## config.mk

```make
export PLATFORM = asap7
export DESIGN_NAME = user_edge_engine
export DESIGN_NICKNAME = d
export VERILOG_FILES = /design/src/rtl/user_edge_pkg.sv /design/src/rtl/user_sobel_core.sv /design/src/rtl/user_edge_engine.sv
export SDC_FILE = /design/constraint.sdc
export NUM_CORES = 1
export LEC_CHECK = 0
export BUFFER_PORTS_ARGS = -buffer_cell BUFx4_ASAP7_75t_R
export CAP_MARGIN = 5
export CORE_UTILIZATION = 35
export CORNER = BC
export DETAILED_ROUTE_END_ITERATION = 10
export HOLD_SLACK_MARGIN = 8.0
export PLACE_DENSITY = 0.57
export SLEW_MARGIN = 10
export SYNTH_ARGS = -nofsm -noshare
export SYNTH_HDL_FRONTEND = slang
export SYNTH_SLANG_ARGS = --single-unit
```

## constraint.sdc

```tcl
# times in ps, capacitances in fF
create_clock -name clk_i -period 850 [get_ports clk_i]
set_clock_uncertainty 10 [all_clocks]
set_input_delay 42.5 -clock clk_i [delete_from_list [all_inputs] [get_ports clk_i]]
set_output_delay 42.5 -clock clk_i [all_outputs]
set_load 1 [all_outputs]
```

## src/rtl/user_edge_pkg.sv

```systemverilog
// Shared definitions for the user-domain Sobel edge engine: register offsets,
// control/status bit positions, FSM state encoding, gradient/magnitude widths
// and the OBI request/response structures used by the default build.
package user_edge_pkg;

  localparam logic [2:0] REG_CTRL   = 3'd0;
  localparam logic [2:0] REG_STATUS = 3'd1;
  localparam logic [2:0] REG_REGION = 3'd2;
  localparam logic [2:0] REG_THRESH = 3'd3;
  localparam logic [2:0] REG_SUM    = 3'd4;
  localparam logic [2:0] REG_COUNT  = 3'd5;

  localparam int CTRL_START = 0;
  localparam int CTRL_ABORT = 1;
  localparam int CTRL_IRQEN = 2;

  localparam int STAT_BUSY    = 0;
  localparam int STAT_DONE    = 1;
  localparam int STAT_RGN_ERR = 2;
  localparam int STAT_SAT     = 3;

  typedef enum logic [2:0] {
    ST_IDLE,
    ST_CHECK,
    ST_LOAD,
    ST_CALC,
    ST_SHIFT,
    ST_DONE
  } state_e;

  // Signed gradient width: 4*max_pixel needs two extra bits plus sign plus headroom.
  function automatic int grad_w(input int pix_w);
    return pix_w + 4;
  endfunction

  // Unsigned magnitude width: |gx|+|gy| <= 8*max_pixel.
  function automatic int mag_w(input int pix_w);
    return pix_w + 3;
  endfunction

  typedef struct packed {
    logic        req;
    logic        we;
    logic [3:0]  be;
    logic [31:0] addr;
    logic [31:0] wdata;
    logic        aid;
  } edge_obi_req_t;

  typedef struct packed {
    logic        gnt;
    logic        rvalid;
    logic [31:0] rdata;
    logic        err;
    logic        rid;
  } edge_obi_rsp_t;

endpackage

```

## src/rtl/user_sobel_core.sv

```systemverilog
// Combinational 3x3 Sobel magnitude: mag = |gx| + |gy|.
// Window is indexed win[col][row]; col 0 is the left column, row 0 the top row.
module user_sobel_core
  import user_edge_pkg::*;
#(
  parameter int PixW = 8
) (
  input  logic [PixW-1:0]        win [3][3],
  output logic [mag_w(PixW)-1:0] mag
);

  localparam int GW = grad_w(PixW);
  localparam int MW = mag_w(PixW);

  logic signed [GW-1:0] p [3][3];
  logic signed [GW-1:0] gx;
  logic signed [GW-1:0] gy;
  logic [MW-1:0]        abs_gx;
  logic [MW-1:0]        abs_gy;

  // Zero-extend pixels into the signed gradient domain, then apply both kernels.
  always_comb begin
    for (int c = 0; c < 3; c++) begin
      for (int r = 0; r < 3; r++) begin
        p[c][r] = $signed(GW'(win[c][r]));
      end
    end
    gx = (p[2][0] + (p[2][1] <<< 1) + p[2][2]) - (p[0][0] + (p[0][1] <<< 1) + p[0][2]);
    gy = (p[0][2] + (p[1][2] <<< 1) + p[2][2]) - (p[0][0] + (p[1][0] <<< 1) + p[2][0]);
    abs_gx = gx[GW-1] ? MW'(-gx) : MW'(gx);
    abs_gy = gy[GW-1] ? MW'(-gy) : MW'(gy);
    mag    = abs_gx + abs_gy;
  end

endmodule

```

## src/rtl/user_edge_engine.sv

```systemverilog
// OBI-mapped Sobel edge engine: sweeps a rectangle of 3x3 windows over a ROM image,
// accumulating a saturating magnitude sum and a count of windows above threshold.
// Columns are reused: 9 ROM reads for the first window of a row, 3 per step after.
// Optional feature macro: USER_EDGE_IRQ_EN (done interrupt gated by CTRL.IRQEN).
//
// state  | meaning
// IDLE   | waiting for start
// CHECK  | validate the programmed region
// LOAD   | fetch full 3x3 window for the first centre of a row (9 reads)
// CALC   | accumulate magnitude of the current window
// SHIFT  | slide window right, fetch the new right column (3 reads)
// DONE   | flag completion for one cycle
module user_edge_engine
  import user_edge_pkg::*;
#(
  parameter type         obi_req_t = edge_obi_req_t,
  parameter type         obi_rsp_t = edge_obi_rsp_t,
  parameter int          PixW      = 8,
  parameter int          ImgW      = 64,
  parameter int          ImgH      = 64,
  parameter logic [31:0] RomBase   = 32'h0
) (
  input  logic            clk_i,
  input  logic            rst_i,
  input  obi_req_t        obi_req_i,
  output obi_rsp_t        obi_rsp_o,
  output logic            rom_req_o,
  output logic [31:0]     rom_addr_o,
  input  logic [PixW-1:0] rom_data_i,
  input  logic            rom_valid_i,
  output logic            irq_o
);

  localparam int MW = mag_w(PixW);

  state_e          state, state_nxt;
  logic [7:0]      cx, cy;
  logic [1:0]      rd_row, rd_col;
  logic [PixW-1:0] win [3][3];
  logic [MW-1:0]   mag;
  logic [MW-1:0]   thresh;
  logic [31:0]     region, sum, count;
  logic            done, rgn_err, sat;
  logic            rsp_valid, rsp_err, rsp_rid;
  logic [31:0]     rsp_rdata;
  logic [32:0]     sum_ext;
  logic [31:0]     ctrl_rd;
  logic [31:0]     ay, ax;
`ifdef USER_EDGE_IRQ_EN
  logic            irqen;
`endif

  logic [7:0] x0, y0, x1, y1;
  logic [2:0] reg_sel;
  logic       wr, start_cmd, abort_cmd, busy, rom_fire, region_bad;
  logic       unused_bits;

  assign x0 = region[7:0];
  assign y0 = region[15:8];
  assign x1 = region[23:16];
  assign y1 = region[31:24];

  assign reg_sel    = obi_req_i.addr[4:2];
  assign wr         = obi_req_i.req && obi_req_i.we;
  assign start_cmd  = wr && (reg_sel == REG_CTRL) && obi_req_i.wdata[CTRL_START];
  assign abort_cmd  = wr && (reg_sel == REG_CTRL) && obi_req_i.wdata[CTRL_ABORT];
  assign busy       = (state != ST_IDLE);
  assign rom_fire   = rom_req_o && rom_valid_i;
  assign sum_ext    = {1'b0, sum} + 33'(mag);
  assign region_bad = (x0 < 8'd1) || (y0 < 8'd1) ||
                      (32'(x1) > 32'(ImgW - 2)) || (32'(y1) > 32'(ImgH - 2)) ||
                      (x0 > x1) || (y0 > y1);

  // Byte enables and untranslated address bits have no function here.
  assign unused_bits = ^{obi_req_i.be, obi_req_i.addr[31:5], obi_req_i.addr[1:0]};

`ifdef USER_EDGE_IRQ_EN
  assign ctrl_rd = 32'(irqen) << CTRL_IRQEN;
  assign irq_o   = done & irqen;
`else
  assign ctrl_rd = 32'h0;
  assign irq_o   = 1'b0;
`endif

  user_sobel_core #(.PixW(PixW)) u_sobel (
    .win (win),
    .mag (mag)
  );

  // FSM state register.
  always_ff @(posedge clk_i) begin
    if (rst_i) state <= ST_IDLE;
    else       state <= state_nxt;
  end

  // FSM next state; abort overrides everything while busy.
  always_comb begin
    state_nxt = state;
    if (abort_cmd && busy) begin
      state_nxt = ST_IDLE;
    end else begin
      case (state)
        ST_IDLE:  if (start_cmd) state_nxt = ST_CHECK;
        ST_CHECK: state_nxt = region_bad ? ST_IDLE : ST_LOAD;
        ST_LOAD:  if (rom_fire && rd_row == 2'd2 && rd_col == 2'd2) state_nxt = ST_CALC;
        ST_CALC: begin
          if (cx < x1)      state_nxt = ST_SHIFT;
          else if (cy < y1) state_nxt = ST_LOAD;
          else              state_nxt = ST_DONE;
        end
        ST_SHIFT: if (rom_fire && rd_row == 2'd2) state_nxt = ST_CALC;
        ST_DONE:  state_nxt = ST_IDLE;
        default:  state_nxt = ST_IDLE;
      endcase
    end
  end

  // FSM outputs: ROM request and address, held stable from the read counters.
  always_comb begin
    rom_req_o  = (state == ST_LOAD) || (state == ST_SHIFT);
    ay         = 32'(cy) - 32'd1 + 32'(rd_row);
    ax         = (state == ST_SHIFT) ? 32'(cx) + 32'd1 : 32'(cx) - 32'd1 + 32'(rd_col);
    rom_addr_o = RomBase + ay * 32'(ImgW) + ax;
  end

  // Bus response: grant is immediate, data/err/rid follow one cycle later.
  always_comb begin
    obi_rsp_o        = '0;
    obi_rsp_o.gnt    = obi_req_i.req;
    obi_rsp_o.rvalid = rsp_valid;
    obi_rsp_o.rdata  = rsp_rdata;
    obi_rsp_o.err    = rsp_err;
    obi_rsp_o.rid    = rsp_rid;
  end

  // Scan datapath: centre counters, window buffer, accumulators and status flags.
  always_ff @(posedge clk_i) begin
    if (rst_i) begin
      cx <= '0; cy <= '0; rd_row <= '0; rd_col <= '0;
      sum <= '0; count <= '0; done <= 1'b0; rgn_err <= 1'b0; sat <= 1'b0;
      for (int c = 0; c < 3; c++)
        for (int r = 0; r < 3; r++) win[c][r] <= '0;
    end else begin
      if (wr && reg_sel == REG_STATUS) begin
        if (obi_req_i.wdata[STAT_DONE])    done    <= 1'b0;
        if (obi_req_i.wdata[STAT_RGN_ERR]) rgn_err <= 1'b0;
        if (obi_req_i.wdata[STAT_SAT])     sat     <= 1'b0;
      end
      if (!(abort_cmd && busy)) begin
        case (state)
          ST_IDLE: if (start_cmd) begin
            sum <= '0; count <= '0; done <= 1'b0; rgn_err <= 1'b0; sat <= 1'b0;
            cx <= x0; cy <= y0; rd_row <= '0; rd_col <= '0;
          end
          ST_CHECK: if (region_bad) begin
            rgn_err <= 1'b1;
            done    <= 1'b1;
          end
          ST_LOAD: if (rom_fire) begin
            win[rd_col][rd_row] <= rom_data_i;
            if (rd_row == 2'd2) begin
              rd_row <= '0;
              rd_col <= (rd_col == 2'd2) ? 2'd0 : rd_col + 2'd1;
            end else begin
              rd_row <= rd_row + 2'd1;
            end
          end
          ST_CALC: begin
            if (sum_ext[32]) begin
              sum <= 32'hFFFF_FFFF;
              sat <= 1'b1;
            end else begin
              sum <= sum_ext[31:0];
            end
            if (mag > thresh) count <= count + 32'd1;
            rd_row <= '0;
            if (cx < x1) begin
              cx <= cx + 8'd1;
              for (int r = 0; r < 3; r++) begin
                win[0][r] <= win[1][r];
                win[1][r] <= win[2][r];
              end
            end else if (cy < y1) begin
              cy     <= cy + 8'd1;
              cx     <= x0;
              rd_col <= '0;
            end
          end
          ST_SHIFT: if (rom_fire) begin
            win[2][rd_row] <= rom_data_i;
            rd_row <= (rd_row == 2'd2) ? 2'd0 : rd_row + 2'd1;
          end
          ST_DONE: done <= 1'b1;
          default: ;
        endcase
      end
    end
  end

  // Register file: configuration writes and registered read responses.
  always_ff @(posedge clk_i) begin
    if (rst_i) begin
      region <= '0; thresh <= '0;
      rsp_valid <= 1'b0; rsp_err <= 1'b0; rsp_rid <= 1'b0; rsp_rdata <= '0;
`ifdef USER_EDGE_IRQ_EN
      irqen <= 1'b0;
`endif
    end else begin
      rsp_valid <= obi_req_i.req;
      rsp_rid   <= obi_req_i.aid;
      rsp_err   <= 1'b0;
      rsp_rdata <= '0;
      if (obi_req_i.req) begin
        case (reg_sel)
          REG_CTRL: begin
            if (!obi_req_i.we) rsp_rdata <= ctrl_rd;
`ifdef USER_EDGE_IRQ_EN
            else irqen <= obi_req_i.wdata[CTRL_IRQEN];
`endif
          end
          REG_STATUS: if (!obi_req_i.we) rsp_rdata <= {28'h0, sat, rgn_err, done, busy};
          REG_REGION: begin
            if (!obi_req_i.we) rsp_rdata <= region;
            else if (busy)     rsp_err   <= 1'b1;
            else               region    <= obi_req_i.wdata;
          end
          REG_THRESH: begin
            if (!obi_req_i.we) rsp_rdata <= 32'(thresh);
            else if (busy)     rsp_err   <= 1'b1;
            else               thresh    <= obi_req_i.wdata[MW-1:0];
          end
          REG_SUM: begin
            if (obi_req_i.we) rsp_err   <= 1'b1;
            else              rsp_rdata <= sum;
          end
          REG_COUNT: begin
            if (obi_req_i.we) rsp_err   <= 1'b1;
            else              rsp_rdata <= count;
          end
          default: rsp_err <= 1'b1;
        endcase
      end
    end
  end

endmodule

```

## asap7_excerpts/config.mk

```make
# Excerpt of asap7/config.mk
# A value set with ?= is a default, which the design's own settings replace.
export DONT_USE_CELLS          = *x1p*_ASAP7* *xp*_ASAP7*
export DONT_USE_CELLS          += SDF* ICG*
export PLACE_DENSITY ?= 0.60
export MIN_ROUTING_LAYER       ?= M2
export MIN_CLK_ROUTING_LAYER   ?= M4
export MAX_ROUTING_LAYER       ?= M7
```

## asap7_excerpts/tech.lef

```lef
# Excerpt of asap7/lef/asap7_tech_1x_201209.lef
LAYER M1
  TYPE ROUTING ;
  DIRECTION VERTICAL ;
  PITCH 0.036 ;
  WIDTH 0.018 ;
END M1
LAYER M2
  TYPE ROUTING ;
  DIRECTION HORIZONTAL ;
  WIDTH 0.018 ;
  PITCH 0.045 0.036 ;
END M2
LAYER M3
  TYPE ROUTING ;
  DIRECTION VERTICAL ;
  PITCH 0.036 ;
  WIDTH 0.018 ;
END M3
LAYER M4
  TYPE ROUTING ;
  DIRECTION HORIZONTAL ;
  PITCH 0.048 ;
  WIDTH 0.024 ;
END M4
LAYER M5
  TYPE ROUTING ;
  DIRECTION VERTICAL ;
  PITCH 0.048 ;
  WIDTH 0.024 ;
END M5
LAYER M6
  TYPE ROUTING ;
  DIRECTION HORIZONTAL ;
  PITCH 0.064 ;
  WIDTH 0.032 ;
END M6
LAYER M7
  TYPE ROUTING ;
  DIRECTION VERTICAL ;
  PITCH 0.064 ;
  WIDTH 0.032 ;
  TYPE ROUTING ;
  DIRECTION VERTICAL ;
END M7
# Excerpt of asap7/lef/asap7sc7p5t_28_R_1x_220121a.lef
SITE asap7sc7p5t
  CLASS CORE ;
  SIZE 0.054 BY 0.270 ;
END asap7sc7p5t
```

## asap7_excerpts/setRC.tcl

```tcl
# Excerpt of asap7/setRC.tcl
# Resistance in kohm and capacitance in fF, per um of wire. Final timing uses extracted values instead.
set_layer_rc -layer M2 -resistance 4.62311E-02 -capacitance 1.84542E-01
set_layer_rc -layer M3 -resistance 3.63251E-02 -capacitance 1.53955E-01
set_layer_rc -layer M4 -resistance 2.03083E-02 -capacitance 1.89434E-01
set_layer_rc -layer M5 -resistance 1.93005E-02 -capacitance 1.71593E-01
set_layer_rc -layer M6 -resistance 1.18619E-02 -capacitance 1.76146E-01
set_layer_rc -layer M7 -resistance 1.25311E-02 -capacitance 1.47030E-01
set_wire_rc -signal -resistance 3.23151E-02 -capacitance 1.73323E-01
set_wire_rc -clock -resistance 5.13971E-02 -capacitance 1.44549E-01
```

## asap7_excerpts/cells.lib

```liberty
/* An excerpt, not the whole library; the values are those that the flow read. Cells: for some kinds
   of gate, the type with the most total area after synthesis (run 1). It also covers part of the
   worst setup path after layout (run 1). Delay tables are given for some arcs of that path, cut to
   the rows and columns near its slews and loads. Of an arc's conditions, only those that set its
   delay on the path are kept. All files have the units and conditions of the first. Other cells,
   attributes and tables are omitted. */
/* asap7/lib/NLDM/asap7sc7p5t_AO_RVT_FF_nldm_211120.lib.gz */
library (asap7sc7p5t_AO_RVT_FF_nldm_211120) {
  delay_model : table_lookup;
  capacitive_load_unit (1,ff);
  leakage_power_unit : "1pW";
  time_unit : "1ps";
  voltage_unit : "1V";
  nom_temperature : 0;
  nom_voltage : 0.77;
  operating_conditions (PVT_0P77V_0C) {
    process : 1;
    temperature : 0;
    voltage : 0.77;
  }
  lu_table_template (delay_template_7x7_x1) {
    variable_1 : input_net_transition;
    variable_2 : total_output_net_capacitance;
  }
  cell (AO21x1_ASAP7_75t_R) {
    area : 0.08748;
    leakage_power () {
      value : 82.0151;
    }
    pin (Y) {
      direction : output;
      function : "(A1 * A2) + (B)";
      max_capacitance : 46.08;
    }
    pin (A1) {
      direction : input;
      capacitance : 0.620008;
    }
    pin (A2) {
      direction : input;
      capacitance : 0.634173;
    }
    pin (B) {
      direction : input;
      capacitance : 0.634463;
    }
  }
  cell (AO221x1_ASAP7_75t_R) {
    area : 0.1458;
    pin (Y) {
      direction : output;
      function : "(A1 * A2) + (B1 * B2) + (C)";
      max_capacitance : 46.08;
      timing () {
        related_pin : "B1";
        timing_sense : positive_unate;
        timing_type : combinational;
        when : "(A1 * !A2 * B2 * !C)";
        cell_fall (delay_template_7x7_x1) {
          index_1 ("10, 20");
          index_2 ("0.72, 1.44");
          values ( \
            "20.1739, 22.728", \
            "22.983, 25.516" \
          );
        }
      }
    }
    pin (A1) {
      direction : input;
      capacitance : 0.524398;
    }
    pin (A2) {
      direction : input;
      capacitance : 0.490212;
    }
    pin (B1) {
      direction : input;
      capacitance : 0.570435;
    }
    pin (B2) {
      direction : input;
      capacitance : 0.537586;
    }
    pin (C) {
      direction : input;
      capacitance : 0.534412;
    }
  }
}
/* asap7/lib/NLDM/asap7sc7p5t_OA_RVT_FF_nldm_211120.lib.gz */
library (asap7sc7p5t_OA_RVT_FF_nldm_211120) {
  lu_table_template (delay_template_7x7_x1) {
    variable_1 : input_net_transition;
    variable_2 : total_output_net_capacitance;
  }
  cell (OA211x2_ASAP7_75t_R) {
    area : 0.11664;
    leakage_power () {
      value : 109.87;
    }
    pin (Y) {
      direction : output;
      function : "(A1 * B * C) + (A2 * B * C)";
      max_capacitance : 92.16;
      timing () {
        related_pin : "B";
        timing_sense : positive_unate;
        timing_type : combinational;
        when : "(A1 * A2 * C)";
        cell_fall (delay_template_7x7_x1) {
          index_1 ("5, 10");
          index_2 ("1.44, 2.88, 5.76");
          values ( \
            "25.5709, 28.4498, 33.0229", \
            "27.1545, 30.0301, 34.6137" \
          );
        }
      }
    }
    pin (A1) {
      direction : input;
      capacitance : 0.541166;
    }
    pin (A2) {
      direction : input;
      capacitance : 0.570419;
    }
    pin (B) {
      direction : input;
      capacitance : 0.437017;
    }
    pin (C) {
      direction : input;
      capacitance : 0.447261;
    }
  }
}
/* asap7/lib/NLDM/asap7sc7p5t_SIMPLE_RVT_FF_nldm_211120.lib.gz */
library (asap7sc7p5t_SIMPLE_RVT_FF_nldm_250407) {
  lu_table_template (delay_template_7x7) {
    variable_1 : input_net_transition;
    variable_2 : total_output_net_capacitance;
  }
  cell (FAx1_ASAP7_75t_R) {
    area : 0.20412;
    pin (CON) {
      direction : output;
      function : "(!A * !B) + (!A * !CI) + (!B * !CI)";
      max_capacitance : 46.08;
      timing () {
        related_pin : "A";
        timing_sense : negative_unate;
        timing_type : combinational;
        when : "(B * !CI)";
        cell_rise (delay_template_7x7) {
          index_1 ("10, 20");
          index_2 ("0.72, 1.44, 2.88");
          values ( \
            "15.4004, 19.193, 26.6919", \
            "17.8778, 21.6702, 29.188" \
          );
        }
      }
    }
    pin (SN) {
      direction : output;
      function : "(A * B * !CI) + (A * !B * CI) + (!A * B * CI) + (!A * !B * !CI)";
      max_capacitance : 46.08;
    }
    pin (A) {
      direction : input;
      capacitance : 2.04328;
    }
    pin (B) {
      direction : input;
      capacitance : 2.24198;
    }
    pin (CI) {
      direction : input;
      capacitance : 1.65129;
    }
  }
  cell (OR4x2_ASAP7_75t_R) {
    area : 0.11664;
    pin (Y) {
      direction : output;
      function : "(A) + (B) + (C) + (D)";
      max_capacitance : 92.16;
      timing () {
        related_pin : "B";
        timing_sense : positive_unate;
        timing_type : combinational;
        cell_fall (delay_template_7x7) {
          index_1 ("20, 40");
          index_2 ("2.88, 5.76, 11.52");
          values ( \
            "36.2135, 41.4584, 50.0531", \
            "40.6596, 45.8911, 54.5205" \
          );
        }
      }
    }
    pin (A) {
      direction : input;
      capacitance : 0.656953;
    }
    pin (B) {
      direction : input;
      capacitance : 0.61397;
    }
    pin (C) {
      direction : input;
      capacitance : 0.611683;
    }
    pin (D) {
      direction : input;
      capacitance : 0.629715;
    }
  }
  cell (XNOR2x2_ASAP7_75t_R) {
    area : 0.16038;
    cell_leakage_power : 154.365;
    leakage_power () {
      value : 154.365;
    }
    pin (Y) {
      direction : output;
      function : "(A * B) + (!A * !B)";
      max_capacitance : 92.16;
    }
    pin (A) {
      direction : input;
      capacitance : 1.08224;
    }
    pin (B) {
      direction : input;
      capacitance : 1.01434;
    }
  }
}
/* asap7/lib/NLDM/asap7sc7p5t_SEQ_RVT_FF_nldm_220123.lib */
library (asap7sc7p5t_SEQ_RVT_FF_nldm_220123) {
  cell (DFFHQNx1_ASAP7_75t_R) {
    area : 0.2916;
    leakage_power () {
      value : 150.698;
    }
    pin (QN) {
      direction : output;
      function : "IQN";
      max_capacitance : 46.08;
    }
    pin (CLK) {
      direction : input;
      capacitance : 0.52201;
    }
    pin (D) {
      direction : input;
      capacitance : 0.62135;
    }
    ff (IQN,IQNN) {
      clocked_on : "CLK";
      next_state : "!D";
    }
  }
}
```

**Word level (Yosys, flattened, before mapping)**

Cells that the tools add are included.
Widths: inputs -> output; s select.

- Bits in registers: 240
- Output and inout port bits: 70
- Logic and storage cells: 206

- Add/subtract/negate cells: 25
- $lt $le $gt $ge: 13
- Eq/ne operators: 24
- Multiplexer cells: 72
- Bitwise gates (word level): 5
- Reduce and logical (&&, ||, !) cells: 42

Operators by type and width:

| operator | count |
|---|---|
| $mux 32 | 7 |
| $pmux 32 s5 | 1 |
| $pmux 32 s2 | 2 |
| $pmux 48 s2 | 1 |
| $bwmux 72 | 1 |
| $mux 72 | 1 |
| $mux 8 | 7 |
| $add 12x9->12 | 4 |
| $demux 24 s2 | 1 |
| $mux 24 | 2 |
| $mux 48 | 1 |
| $pmux 24 s2 | 1 |
| $add 8x9->10 | 4 |
| $add 32x11->33 | 1 |
| $mux 11 | 3 |
| $add 32x1->32 const B | 1 |
| $add 32x32->32 | 1 |
| $pmux 8 s2 | 2 |
| $reduce_and 4->1 | 7 |
| $bwmux 24 | 1 |
| $sub 12x12->12 | 2 |
| $neg 11->11 | 2 |
| $add 9x3->10 | 2 |
| $mux 1 | 18 |
| 38 further kinds | 108 |

**Depth between registers and ports, before layout**

Gate-level depths: netlist (run 1).

- Word-level depth: 10
- Gate-level depth with buffers: 36

**Hierarchy**

From an unflattened synthesis (run 1), not the netlist that was laid out.

- Cells, all modules: 2,090
- Area total of the unflattened synthesis: 256.739 µm²

By module, submodules not included:

| module | times used | cells each | area an instance (µm²) | sequential area each (µm²) |
|---|---|---|---|---|
| user_edge_engine | 1 | 1,711 | 212.781 | 69.984 |
| user_sobel_core | 1 | 379 | 43.959 | 0.000 |

**Worst setup path after synthesis (run 1)**

OpenSTA, ideal clock, no wires.

- Path type: register to register
- From: register, netlist name win[65]
- To: register sum[27]
- Arrival: 891.2 ps
- Required time: 825.9 ps
- Path slack: -65.3 ps
- Cell stages (with the launch flop): 34
- Path buffers: 2
- Clock period less this slack: 915.3 ps
- Cell sequence: DFFHQNx1 -> OR2x2 -> INVx1 -> FAx1 -> MAJx2 -> MAJx2 -> MAJx2 -> MAJx2 -> INVx1 -> FAx1 -> FAx1 -> INVx1 -> FAx1 -> NOR2x1 -> INVx1 -> MAJx2 -> AO31x2 -> BUFx6f -> AND2x2 -> XNOR2x2 -> FAx1 -> NAND2x1 -> INVx1 -> FAx1 -> AO221x1 -> AO221x1 -> AO221x1 -> OA211x2 -> OA31x2 -> OA21x2 -> BUFx6f -> OR4x1 -> OR5x1 -> NAND3x1

- Word-level cells in the longest chain between the ends: 9

RTL lines:

| item | line | RTL |
|---|---|---|
| $add 8x9->10 (on tied branches) | user_sobel_core.sv:28, user_sobel_core.sv:29 |  |
| $add 12x9->12 (on tied branches) | user_sobel_core.sv:28, user_sobel_core.sv:29 |  |
| $sub 12x12->12 (on tied branches) | user_sobel_core.sv:28, user_sobel_core.sv:29 |  |
| $neg 11->11 (on tied branches) | user_sobel_core.sv:30, user_sobel_core.sv:31 |  |
| $mux 11 (on tied branches) | user_sobel_core.sv:30, user_sobel_core.sv:31 |  |
| $add 11x11->11 * | user_sobel_core.sv:32 | `mag = abs_gx + abs_gy;` |
| $add 32x11->33 * | user_edge_engine.sv:69 | `assign sum_ext = {1'b0, sum} + 33'(mag);` |
| $mux 32 * | user_edge_engine.sv:169 | `if (sum_ext[32]) begin` |
| $pmux 32 s2 * | user_edge_engine.sv:150 | `case (state)` |
| to (signal assigned) | user_edge_engine.sv:173 | `sum <= sum_ext[31:0];` |
| to (decl) | user_edge_engine.sv:42 | `logic [31:0] region, sum, count;` |

Mark *: on every way between the ends. The rest lies on a longest branch, timed or not.
A chain may end at the register's enable or synchronous reset.

**Worst setup path in the final report (run 1)**

- From: register, netlist name win[65]
- To: register sum[27]

- Word-level cells in the longest chain between the ends: 9

RTL lines:

| item | line |
|---|---|
| $add 8x9->10 (on tied branches) | user_sobel_core.sv:28, user_sobel_core.sv:29 |
| $add 12x9->12 (on tied branches) | user_sobel_core.sv:28, user_sobel_core.sv:29 |
| $sub 12x12->12 (on tied branches) | user_sobel_core.sv:28, user_sobel_core.sv:29 |
| $neg 11->11 (on tied branches) | user_sobel_core.sv:30, user_sobel_core.sv:31 |
| $mux 11 (on tied branches) | user_sobel_core.sv:30, user_sobel_core.sv:31 |
| $add 11x11->11 * | user_sobel_core.sv:32 |
| $add 32x11->33 * | user_edge_engine.sv:69 |
| $mux 32 * | user_edge_engine.sv:169 |
| $pmux 32 s2 * | user_edge_engine.sv:150 |

Marked as above.

**The excerpt's cells in the synthesized netlist (run 1)**

Instances and area:

| cell type | count | area (µm²) |
|---|---|---|
| DFFHQNx1 | 240 | 69.984 |
| OA211x2 | 163 | 19.012 |
| XNOR2x2 | 111 | 17.802 |
| AO21x1 | 133 | 11.635 |
| FAx1 | 57 | 11.635 |
| AO221x1 | 14 | 2.041 |
| other types (42) | 1,335 | 127.036 |
| all cells | 2,053 | 259.145 |

**Slew, load and delay along the final worst setup path (run 1)**

With extracted wires. A load is pins plus wire; the timer also models wire resistance, so a delay can differ from the table's value at that load.

- Path type: register to register
- Launch clock arrival: 66.5 ps

Arc by arc:

| cell type | timing arc | transitions | wire delay to the input (ps) | slew at the input (ps) | fanout | load (fF) | cell delay (ps) | output arrival (ps) |
|---|---|---|---|---|---|---|---|---|
| DFFHQNx1 | CLK to QN | rise to rise | 0.0 | 13.4 | 3 | 1.97 | 41.4 | 108.0 |
| OR2x2 | B to Y | rise to rise | 0.1 | 20.7 | 2 | 1.89 | 18.6 | 126.7 |
| INVx1 | A to Y | rise to fall | 0.1 | 9.4 | 1 | 2.10 | 9.2 | 136.1 |
| FAx1 | A to CON | fall to rise | 0.1 | 12.9 | 2 | 2.26 | 24.1 | 160.4 |
| FAx1 | CON to SN | rise to fall | 0.0 | 42.0 | 1 | 0.83 | 14.6 | 175.0 |
| INVx1 | A to Y | fall to rise | 0.1 | 22.0 | 1 | 3.16 | 17.0 | 192.1 |
| FAx1 | A to SN | rise to fall | 0.9 | 24.1 | 1 | 2.30 | 51.1 | 244.1 |
| FAx1 | B to CON | fall to rise | 0.2 | 49.2 | 1 | 2.12 | 35.0 | 279.2 |
| FAx1 | CON to SN | rise to fall | 0.0 | 45.3 | 1 | 1.76 | 19.9 | 299.1 |
| FAx1 | CI to CON | fall to rise | 0.1 | 39.6 | 1 | 0.72 | 22.9 | 322.2 |
| INVx1 | A to Y | rise to fall | 0.0 | 32.0 | 1 | 2.38 | 15.1 | 337.3 |
| FAx1 | B to CON | fall to rise | 0.2 | 19.5 | 1 | 0.72 | 19.1 | 356.6 |
| [11 not listed] | -- | -- | -- | -- | -- | -- | -- | -- |
| XNOR2x2 | B to Y | rise to fall | 0.1 | 8.1 | 2 | 2.11 | 26.5 | 607.1 |
| INVx2 | A to Y | fall to rise | 0.1 | 10.4 | 1 | 1.74 | 6.8 | 614.0 |
| FAx1 | CI to CON | rise to fall | 0.1 | 8.1 | 3 | 1.99 | 17.2 | 631.3 |
| AO221x1 | A2 to Y | fall to fall | 0.2 | 29.1 | 1 | 0.62 | 24.9 | 656.3 |
| AO221x1 | C to Y | fall to fall | 0.0 | 8.5 | 3 | 2.67 | 27.8 | 684.2 |
| AO221x1 | B1 to Y | fall to fall | 0.3 | 19.0 | 1 | 0.53 | 22.0 | 706.5 |
| OA211x2 | B to Y | fall to fall | 0.0 | 8.0 | 2 | 2.11 | 27.8 | 734.4 |
| OA31x2 | A3 to Y | fall to fall | 0.2 | 13.0 | 3 | 2.72 | 20.8 | 755.4 |
| OA21x2 | A1 to Y | fall to fall | 0.2 | 13.1 | 5 | 5.76 | 24.2 | 779.7 |
| OR4x2 | B to Y | fall to fall | 2.4 | 21.4 | 4 | 4.14 | 38.4 | 820.5 |
| OR5x1 | A to Y | fall to fall | 0.9 | 20.6 | 1 | 1.47 | 31.7 | 853.1 |
| NAND3x1 | B to Y | fall to rise | 0.1 | 18.4 | 1 | 0.70 | 13.4 | 866.7 |

- Arrival: 866.7 ps
- Required time: 893.9 ps
- Path slack: 27.2 ps

==> flow_summary.ini, run 1 <==
[sta]
worst_hold_slack_ps = 11.60
timing_worst_slew_pin_value_ps = 267.4
final-max-slew-violation-count = 0
hold_viol_final = 0
max_freq_ghz = 1.215
slew_headroom_pct = 16.43
layout_min_cycle_time_ps = 822.8
final_cycle_share_pct = 96.80
setup_repair_after_global_routing_missed_its_margin = true
final-setup-viol-count = 0

[clocking]
max-clock-path-buffers = 3
cts_root_buffer = BUFx8_ASAP7_75t_R
tritoncts_clock_tree = built
clk_transition_reported_paths_ps = 14
cts_htree_levels = 1
numClockSinks = 240
cts_buffers = 15
insertion_delay_to_the_later_sink_of_the_worst_skew_pair_ps = 68

[synthesis]
synth_warnings = 1
yosys.cell_count.top_type = DFFHQNx1_ASAP7_75t_R
number_of_library_cell_types_mapped_by_synthesis = 48
synth-async-reset-ratio_pct = 0
synth.cell_area_um2 = 259.1
synth_top_cells_by_count = DFFHQNx1_ASAP7_75t_R (240), INVx1_ASAP7_75t_R (234), OA211x2_ASAP7_75t_R (163)
seq_area_frac_synth_pct = 27.01
synth_top_area_share_pct = 27.01
synth_largest_area_cell = DFFHQNx1_ASAP7_75t_R
synth.ff_latch_count = 240
synthTopCellsByArea = DFFHQNx1_ASAP7_75t_R (27%), OA211x2_ASAP7_75t_R (7.3%), XNOR2x2_ASAP7_75t_R (6.9%)
syn_area_per_cell_um2 = 0.1262
mappedNetlistNets = 2192
synthCells = 2053
synth_flop_cell = DFFHQNx1_ASAP7_75t_R

[placed_design]
placement.cell_area_um2 = 272.1
numPortBuffers = 117
gp_routability_congestion = 0.5829
place_hpwl_um = 4802

[routing]
wirelength_um = 6316
drtPass1Iterations = 4
dr_vias_cell = 7.849
postRouteAntennaNets = 0
drt-initial-drc-count = 549
vias = 19261
drt-wirelength-per-cell_um = 2.574
drc_errors = 0

[floorplanning]
floorplan.core_area_um2 = 733.4
die_width_um = 29.21
initial_core_util_pct = 35.34
std_cell_rows = 100
design.die.area_um2 = 853.2
io_pins = 152
chipHeight_um = 29.21

[worst_setup_path]
worst_path_required_time_ps = 894
critPathMaxStageDelay_ps = 55
crit_path_start_kind = flop
regToRegStartpoint = win[65]
critPathSlowestCell = FAx1_ASAP7_75t_R
endpoint_kind = flop
crit_path_frequent_cell = FAx1_ASAP7_75t_R
timing.critical_path.fanout_max = 5
cp.arrival_ps = 867
worst-setup-path-type = flop to flop
crit_start = win[65]

[grt]
globalRouteTotalUtil_pct = 8.605
via_count_of_the_first_global_routing_pass = 17688
grt_first_pass_wirelength_um = 9635
grt_max_degree = 85
grt_remaining_overflow = 0

[layout]
final_net_count = 2333
drive_gt1_share_pct = 43.40
diodes = 0
summed_area_of_non_filler_cells_in_the_final_layout_um2 = 286.8
synthToLayoutAreaGrowth_pct = 10.66

[worst_hold_path]
hold_path_startpoint = rst_i
timing.hold.worst.class = primary input to flop

[status]
outcome = complete, no violations

[flow_run]
maxCapViolCount = 0
[sequential cells by signal (all words and copies together) (netlist names)]
| name | count |
|---|---|
| rd_col | 2 |
| rd_row | 2 |
| rsp_rid | 1 |
| cx | 8 |
| region | 32 |
| state | 3 |
| win | 72 |
| rsp_rdata | 32 |
| rsp_valid | 1 |
| cy | 8 |
| done | 1 |
| rgn_err | 1 |
| count | 32 |
| thresh | 11 |
| sum | 32 |
| rsp_err | 1 |
| sat | 1 |
[metrics by stage]
step | instances | setup TNS (ps) | util (%) | setup WS [ps]
floorplan | 2053 | -755.7 | - | -46.83
global placement | 2323 | -0.04041 | 37.10 | -0.04041
detailed placement | 2323 | -4.121 | 37.10 | -4.121
CTS | 2439 | 0 | 38.89 | 4.347
global route | 2454 | -1.388 | 39.10 | -1.388
finish | 2454 | 0 | 39.10 | 27.24
[worst paths after layout]
path | to | depth (start not counted) | slack, ps
min | sum[15] | 3 | 12
min reg2reg | sum[13] | 1 | 29
max reg2reg | sum[27] | 32 | 27
max | sum[27] | 32 | 27
[layout make-up]
type                       instances  area (um2)
clock buffer                      22       5.657
clock inverter                     4      0.9185
fill                            3576       446.6
inverter                         236       10.42
multi-input combinational       1430       168.2
sequential                       240       69.98
tap                              251       7.319
tie                                1     0.04374
timing repair buffer             270       24.28
[layer usage]
metal  up-vias  GRT usage, %  routed length [um]  share of wire (%)
M2       10935         21.00                2581                 41
M1        7303             -                   -                  -
M7           -             0                   0                  0
M6           0             0                   0                  0
M3         949         18.25                3207                 51
M5           0         1.153                 111                1.8
M4          74         1.113                 415                6.6
[critical path: cells and delay by family (launching register included)]
| kind | cells | cell delay [ps] |
|---|---|---|
| compound gates | 7 | 173 |
| xor+xnor | 3 | 78 |
| fa+ha+maj | 12 | 326 |
| simple gates | 4 | 102 |
| buf+inv | 6 | 72 |
| flops | 1 | 41 |
[layout by cell type, fill, tap and decap left out, types with 31 or more instances in the layout]
master and n:
DFFHQNx1_ASAP7_75t_R 240, INVx1_ASAP7_75t_R 229, OA211x2_ASAP7_75t_R 163, AO21x1_ASAP7_75t_R 133, NAND2x1_ASAP7_75t_R 119, BUFx4_ASAP7_75t_R 117, XNOR2x2_ASAP7_75t_R 111, OA21x2_ASAP7_75t_R 106
BUFx2_ASAP7_75t_R 90, AND2x2_ASAP7_75t_R 84, MAJx2_ASAP7_75t_R 76, NOR2x1_ASAP7_75t_R 69, OR3x1_ASAP7_75t_R 64, BUFx3_ASAP7_75t_R 58, FAx1_ASAP7_75t_R 57, AOI211x1_ASAP7_75t_R 54
AND3x1_ASAP7_75t_R 51, OR2x2_ASAP7_75t_R 46, OAI21x1_ASAP7_75t_R 34, AOI21x1_ASAP7_75t_R 32, OR4x1_ASAP7_75t_R 31, XOR2x2_ASAP7_75t_R 31
[logic make-up (layout without fill, tap and decap cells)]
family	count (synthesis)	after routing	synth area share [%]
AOI/OAI and AO/OA	618	619	28.25
xor gates and xnor gates	152	152	9.463
adders and majority gates	133	133	8.338
buffers and inverters	383	532	8.197
DFF	240	240	27.01
other	1	1	0.01688
and+or+nand+nor	526	526	18.73
[what timing repair did]
action                                  in CTS  in global routing
endpoints found under the hold margin       87                  1
setup buffers                                1                 13
endpoints found under the setup margin      15                 33
cloned                                       0                  1
gates resized for setup                      0                  5
pin swaps                                    0                 17
hold buffers                                89                  1
Power of run 1 is left out: the tool's default activity adds up to more than one toggle a clock period on the data nets, which glitch-free logic cannot reach.
==> run 2: changes to the inputs <==
==> constraint.sdc (replaced) <==
# times in ps, capacitances in fF
create_clock -name clk_i -period 850 [get_ports clk_i]
set_clock_uncertainty 10 [all_clocks]
set_input_delay 170 -clock clk_i [delete_from_list [all_inputs] [get_ports clk_i]]
set_output_delay 170 -clock clk_i [all_outputs]
set_load 1 [all_outputs]
==> flow_summary.ini, run 2 (synthesis results as in run 1) <==
[routing]
vias = 18718
drt-wirelength-per-cell_um = 2.622
dr_vias_cell = 7.888
drc_errors = 0
postRouteAntennaNets = 0
drtPass1Iterations = 4
wirelength_um = 6223
drt-initial-drc-count = 427

[sta]
layout_min_cycle_time_ps = 821.9
timing_worst_slew_pin_value_ps = 231.7
hold_viol_final = 0
final_ws_setup_ps = 28.14
final-max-slew-violation-count = 0
final-setup-viol-count = 0
max_freq_ghz = 1.217
final_cycle_share_pct = 96.69
slew_headroom_pct = 27.61
worst_hold_slack_ps = 29.91

[worst_setup_path]
critPathSlowestCell = FAx1_ASAP7_75t_R
critPathMaxStageDelay_ps = 55
cp.arrival_ps = 864
crit_path_frequent_cell = FAx1_ASAP7_75t_R
reg2regPathDepth = 32
crit_path_start_kind = flop
regToRegStartpoint = win[65]
endpoint_kind = flop
timing.critical_path.fanout_max = 6
reg2reg_setup_slack_ps = 28
reg2reg_to = sum[27]
worst-setup-path-type = flop to flop
worst_path_required_time_ps = 892

[worst_hold_path]
timing.hold.worst.class = flop to flop
hold_depth = 1
hold_path_startpoint = sum[13]
worst_hold_path.endpoint = sum[13]

[layout]
ff_latch_area_um2 = 69.98
number_of_fill_cells_in_the_layout = 3467
mostFrequentLayoutCells = DFFHQNx1_ASAP7_75t_R (240), INVx1_ASAP7_75t_R (227), OA211x2_ASAP7_75t_R (163)
largest_register_ffs = 72
final_net_count = 2251
largest-register = win
diodes = 0
layout.cells.most_common = DFFHQNx1_ASAP7_75t_R
drive_gt1_share_pct = 41.38
synthToLayoutAreaGrowth_pct = 8.496
multi_input_comb_area_um2 = 168.2

[grt]
grt_first_pass_wirelength_um = 9460
globalRouteTotalUtil_pct = 8.471
via_count_of_the_first_global_routing_pass = 17051
grt_max_degree = 83
grt_remaining_overflow = 0

[clocking]
clk_transition_reported_paths_ps = 15
numClockSinks = 240
tritoncts_clock_tree = built
max-clock-path-buffers = 3
cts_htree_levels = 1
insertion_delay_to_the_later_sink_of_the_worst_skew_pair_ps = 69
cts_root_buffer = BUFx8_ASAP7_75t_R
cts_buffers = 16

[placed_design]
place_hpwl_um = 4806
place_worst_setup_slack_ps = -17.34
numPortBuffers = 117
gp_routability_congestion = 0.5737

[floorplanning]
design.die.area_um2 = 853.2
io_pins = 152
floorplan.core_area_um2 = 733.4
initial_core_util_pct = 35.34
std_cell_rows = 100
chipHeight_um = 29.21
die_width_um = 29.21

[status]
outcome = complete, no violations

[flow_run]
maxCapViolCount = 0
run 2: cell count changes in the layout (fill, tap and decap cells not counted), sizes merged:
cell	delta
OA21	-1
CKINVDC	-1
BUF	-80
INV	+1
run 2: through the flow:
| step | utilization [%] | setup TNS [ps] | std cells | instance area, um2 |
|---|---|---|---|---|
| after floorplan | - | -755.7 | 2053 | 259.5 |
| after global placement | 37.19 | -264.7 | 2331 | 272.8 |
| after detailed placement | 37.19 | -317.4 | 2331 | 272.8 |
| after CTS | 38.17 | 0 | 2363 | 280.0 |
| after global routing | 38.34 | -0.1446 | 2373 | 281.2 |
| final | 38.34 | 0 | 2373 | 281.2 |
run 2: what timing repair did:
item,CTS,global route
gates resized for setup,0,9
setup buffers,4,9
endpoints found under the setup margin,32,33
hold buffers,0,0
gates cloned,0,1
pin swaps,3,17
run 2: final cells by class:
| class | instances | area share (%) |
|---|---|---|
| multi-input cells | 1429 | 59.82 |
| flip-flops and latches | 240 | 24.89 |
| repair buffers | 188 | 6.524 |
| inverters | 236 | 3.718 |
| well taps | 251 | 2.603 |
| clock buffers | 24 | 2.214 |
| clock inverters | 4 | 0.2178 |
| tie cells | 1 | 0.01556 |
run 2: worst max-delay path by stage:
stage / startpoint / endpoint
after floorplan: win[65] / sum[27]
after global placement: win[65] / sum[29]
after detailed placement: win[65] / sum[29]
after CTS: win[65] / sum[8]
after global routing: win[65] / sum[27]
final: win[65] / sum[27]
run 2: critical path, delay by kind of cell, from the launching register on:
kind	cells	cell delay [ps]
AO/OA/AOI/OAI	7	170
XOR/XNOR	3	78
AND/OR/NAND/NOR	4	106
flip-flops	1	41
buffers and inverters	6	70
adder cells (fa/ha/maj)	12	325
run 2: metal layers:
metal	GRT usage, %	wire length [um]	up-vias
M3	18.00	3143	894
M5	1.301	134	0
M7	0	0	-
M6	0	0	0
M4	1.310	436	84
M1	-	-	7138
M2	20.29	2509	10602
Power of run 2 is left out for the same reason.
==> run 3: changes to the inputs <==
Settings changed: CORE_ASPECT_RATIO set to 1.4.
==> flow_summary.ini, run 3 (synthesis results as in run 1) <==
[status]
outcome = complete, no violations

[sta]
timing_worst_slew_pin_value_ps = 264.5
worst_hold_slack_ps = 29.39
setup_repair_after_global_routing_missed_its_margin = true
final-setup-viol-count = 0
max_freq_ghz = 1.201
layout_min_cycle_time_ps = 832.6
final_cycle_share_pct = 97.96
hold_viol_final = 0
slew_headroom_pct = 17.34
final-max-slew-violation-count = 0
fin_tns_setup_ps = 0
final_ws_setup_ps = 17.37

[worst_setup_path]
cp.arrival_ps = 874
reg2reg_to = sum[4]
crit_path_frequent_cell = FAx1_ASAP7_75t_R
critPathSlowestCell = FAx1_ASAP7_75t_R
timing.critical_path.fanout_max = 9
worst_path_required_time_ps = 891
critPathMaxStageDelay_ps = 48
crit_path_start_kind = flop
worst-setup-path-type = flop to flop
regToRegStartpoint = win[65]
endpoint_kind = flop
reg2reg_setup_slack_ps = 17
reg2regPathDepth = 34

[clocking]
cts_htree_levels = 1
cts_buffers = 16
insertion_delay_to_the_later_sink_of_the_worst_skew_pair_ps = 71
cts_root_buffer = BUFx8_ASAP7_75t_R
holdBufCountCts = 0
max-clock-path-buffers = 3
clk_transition_reported_paths_ps = 15
numClockSinks = 240
tritoncts_clock_tree = built

[floorplanning]
design.die.area_um2 = 854.8
initial_core_util_pct = 35.44
std_cell_rows = 118
die_width_um = 25.00
io_pins = 152
floorplan.core_area_um2 = 731.2
chipHeight_um = 34.20

[routing]
drt-wirelength-per-cell_um = 2.700
dr_vias_cell = 7.983
wirelength_um = 6342
drtPass1Iterations = 4
drt-initial-drc-count = 447
postRouteAntennaNets = 0
vias = 18753
drc_errors = 0

[worst_hold_path]
hold_depth = 1
hold_path_startpoint = sum[13]
timing.hold.worst.class = flop to flop
worst_hold_path.endpoint = sum[13]

[placed_design]
place_worst_setup_slack_ps = -18.29
numPortBuffers = 117
gp_routability_congestion = 0.5871
place_hpwl_um = 4949
placement.cell_area_um2 = 271.2

[layout]
mostFrequentLayoutCells = DFFHQNx1_ASAP7_75t_R (240), INVx1_ASAP7_75t_R (228), OA211x2_ASAP7_75t_R (163)
diodes = 0
number_of_fill_cells_in_the_layout = 3454
synthToLayoutAreaGrowth_pct = 8.338
largest_register_ffs = 72
ff_latch_area_um2 = 69.98
largest-register = win
final_net_count = 2243
layout.cells.most_common = DFFHQNx1_ASAP7_75t_R
multi_input_comb_area_um2 = 168.3
drive_gt1_share_pct = 41.22
summed_area_of_non_filler_cells_in_the_final_layout_um2 = 280.8

[grt]
grt_max_degree = 82
grt_remaining_overflow = 0
via_count_of_the_first_global_routing_pass = 17235
grt_first_pass_wirelength_um = 9505
globalRouteTotalUtil_pct = 8.773

[flow_run]
maxCapViolCount = 0
## run 3: final cells by class
cell class,count,area share (%)
flip-flops and latches,240,24.93
inverters,236,3.718
clock inverters,7,0.6751
tie cells,1,0.01558
clock buffers,20,1.921
multi-input cells,1429,59.95
repair buffers,180,6.341
well taps,236,2.451
## run 3: per-layer routing
layer,wire (um),GRT usage [%]
M2,2221,17.93
M3,3594,21.15
M4,386,1.393
M5,140,1.401
M6,0,0
M7,0,0
## run 3: worst max path at each step
| stage | startpoint | end | slack [ps] | cells past startpoint |
|---|---|---|---|---|
| 3_3_place_gp | win[65] | sum[7] | -15 | 33 |
| 6_report | win[65] | sum[4] | 17 | 34 |
| 3_5_place_dp | win[65] | sum[7] | -18 | 33 |
| 4_1_cts | win[65] | sum[19] | 0.6 | 32 |
| 5_1_grt | win[65] | sum[19] | -8 | 34 |
| 2_1_floorplan | win[65] | sum[27] | -47 | 33 |
## run 3: per-stage QoR
step	util, %	cells
floorplan	-	2053
global placement	37.09	2304
detailed placement	37.09	2304
CTS	38.19	2338
global route	38.40	2349
finish	38.40	2349
## run 3: repair_timing
item	CTS	global route
endpoints found under the hold margin	0	0
pin swaps	8	22
setup buffers	7	9
resized for setup	1	10
setup endpoints to repair	28	36
## run 3: critical path, delay by kind of cell (launching register included)
kind | cells | cell delay (ps)
buffers and inverters | 7 | 93
AOI/OAI and AO/OA | 9 | 197
and+or+nand+nor | 4 | 90
adders and majority gates | 10 | 274
DFF | 1 | 41
xor gates and xnor gates | 4 | 101
Power of run 3 is left out for the same reason.
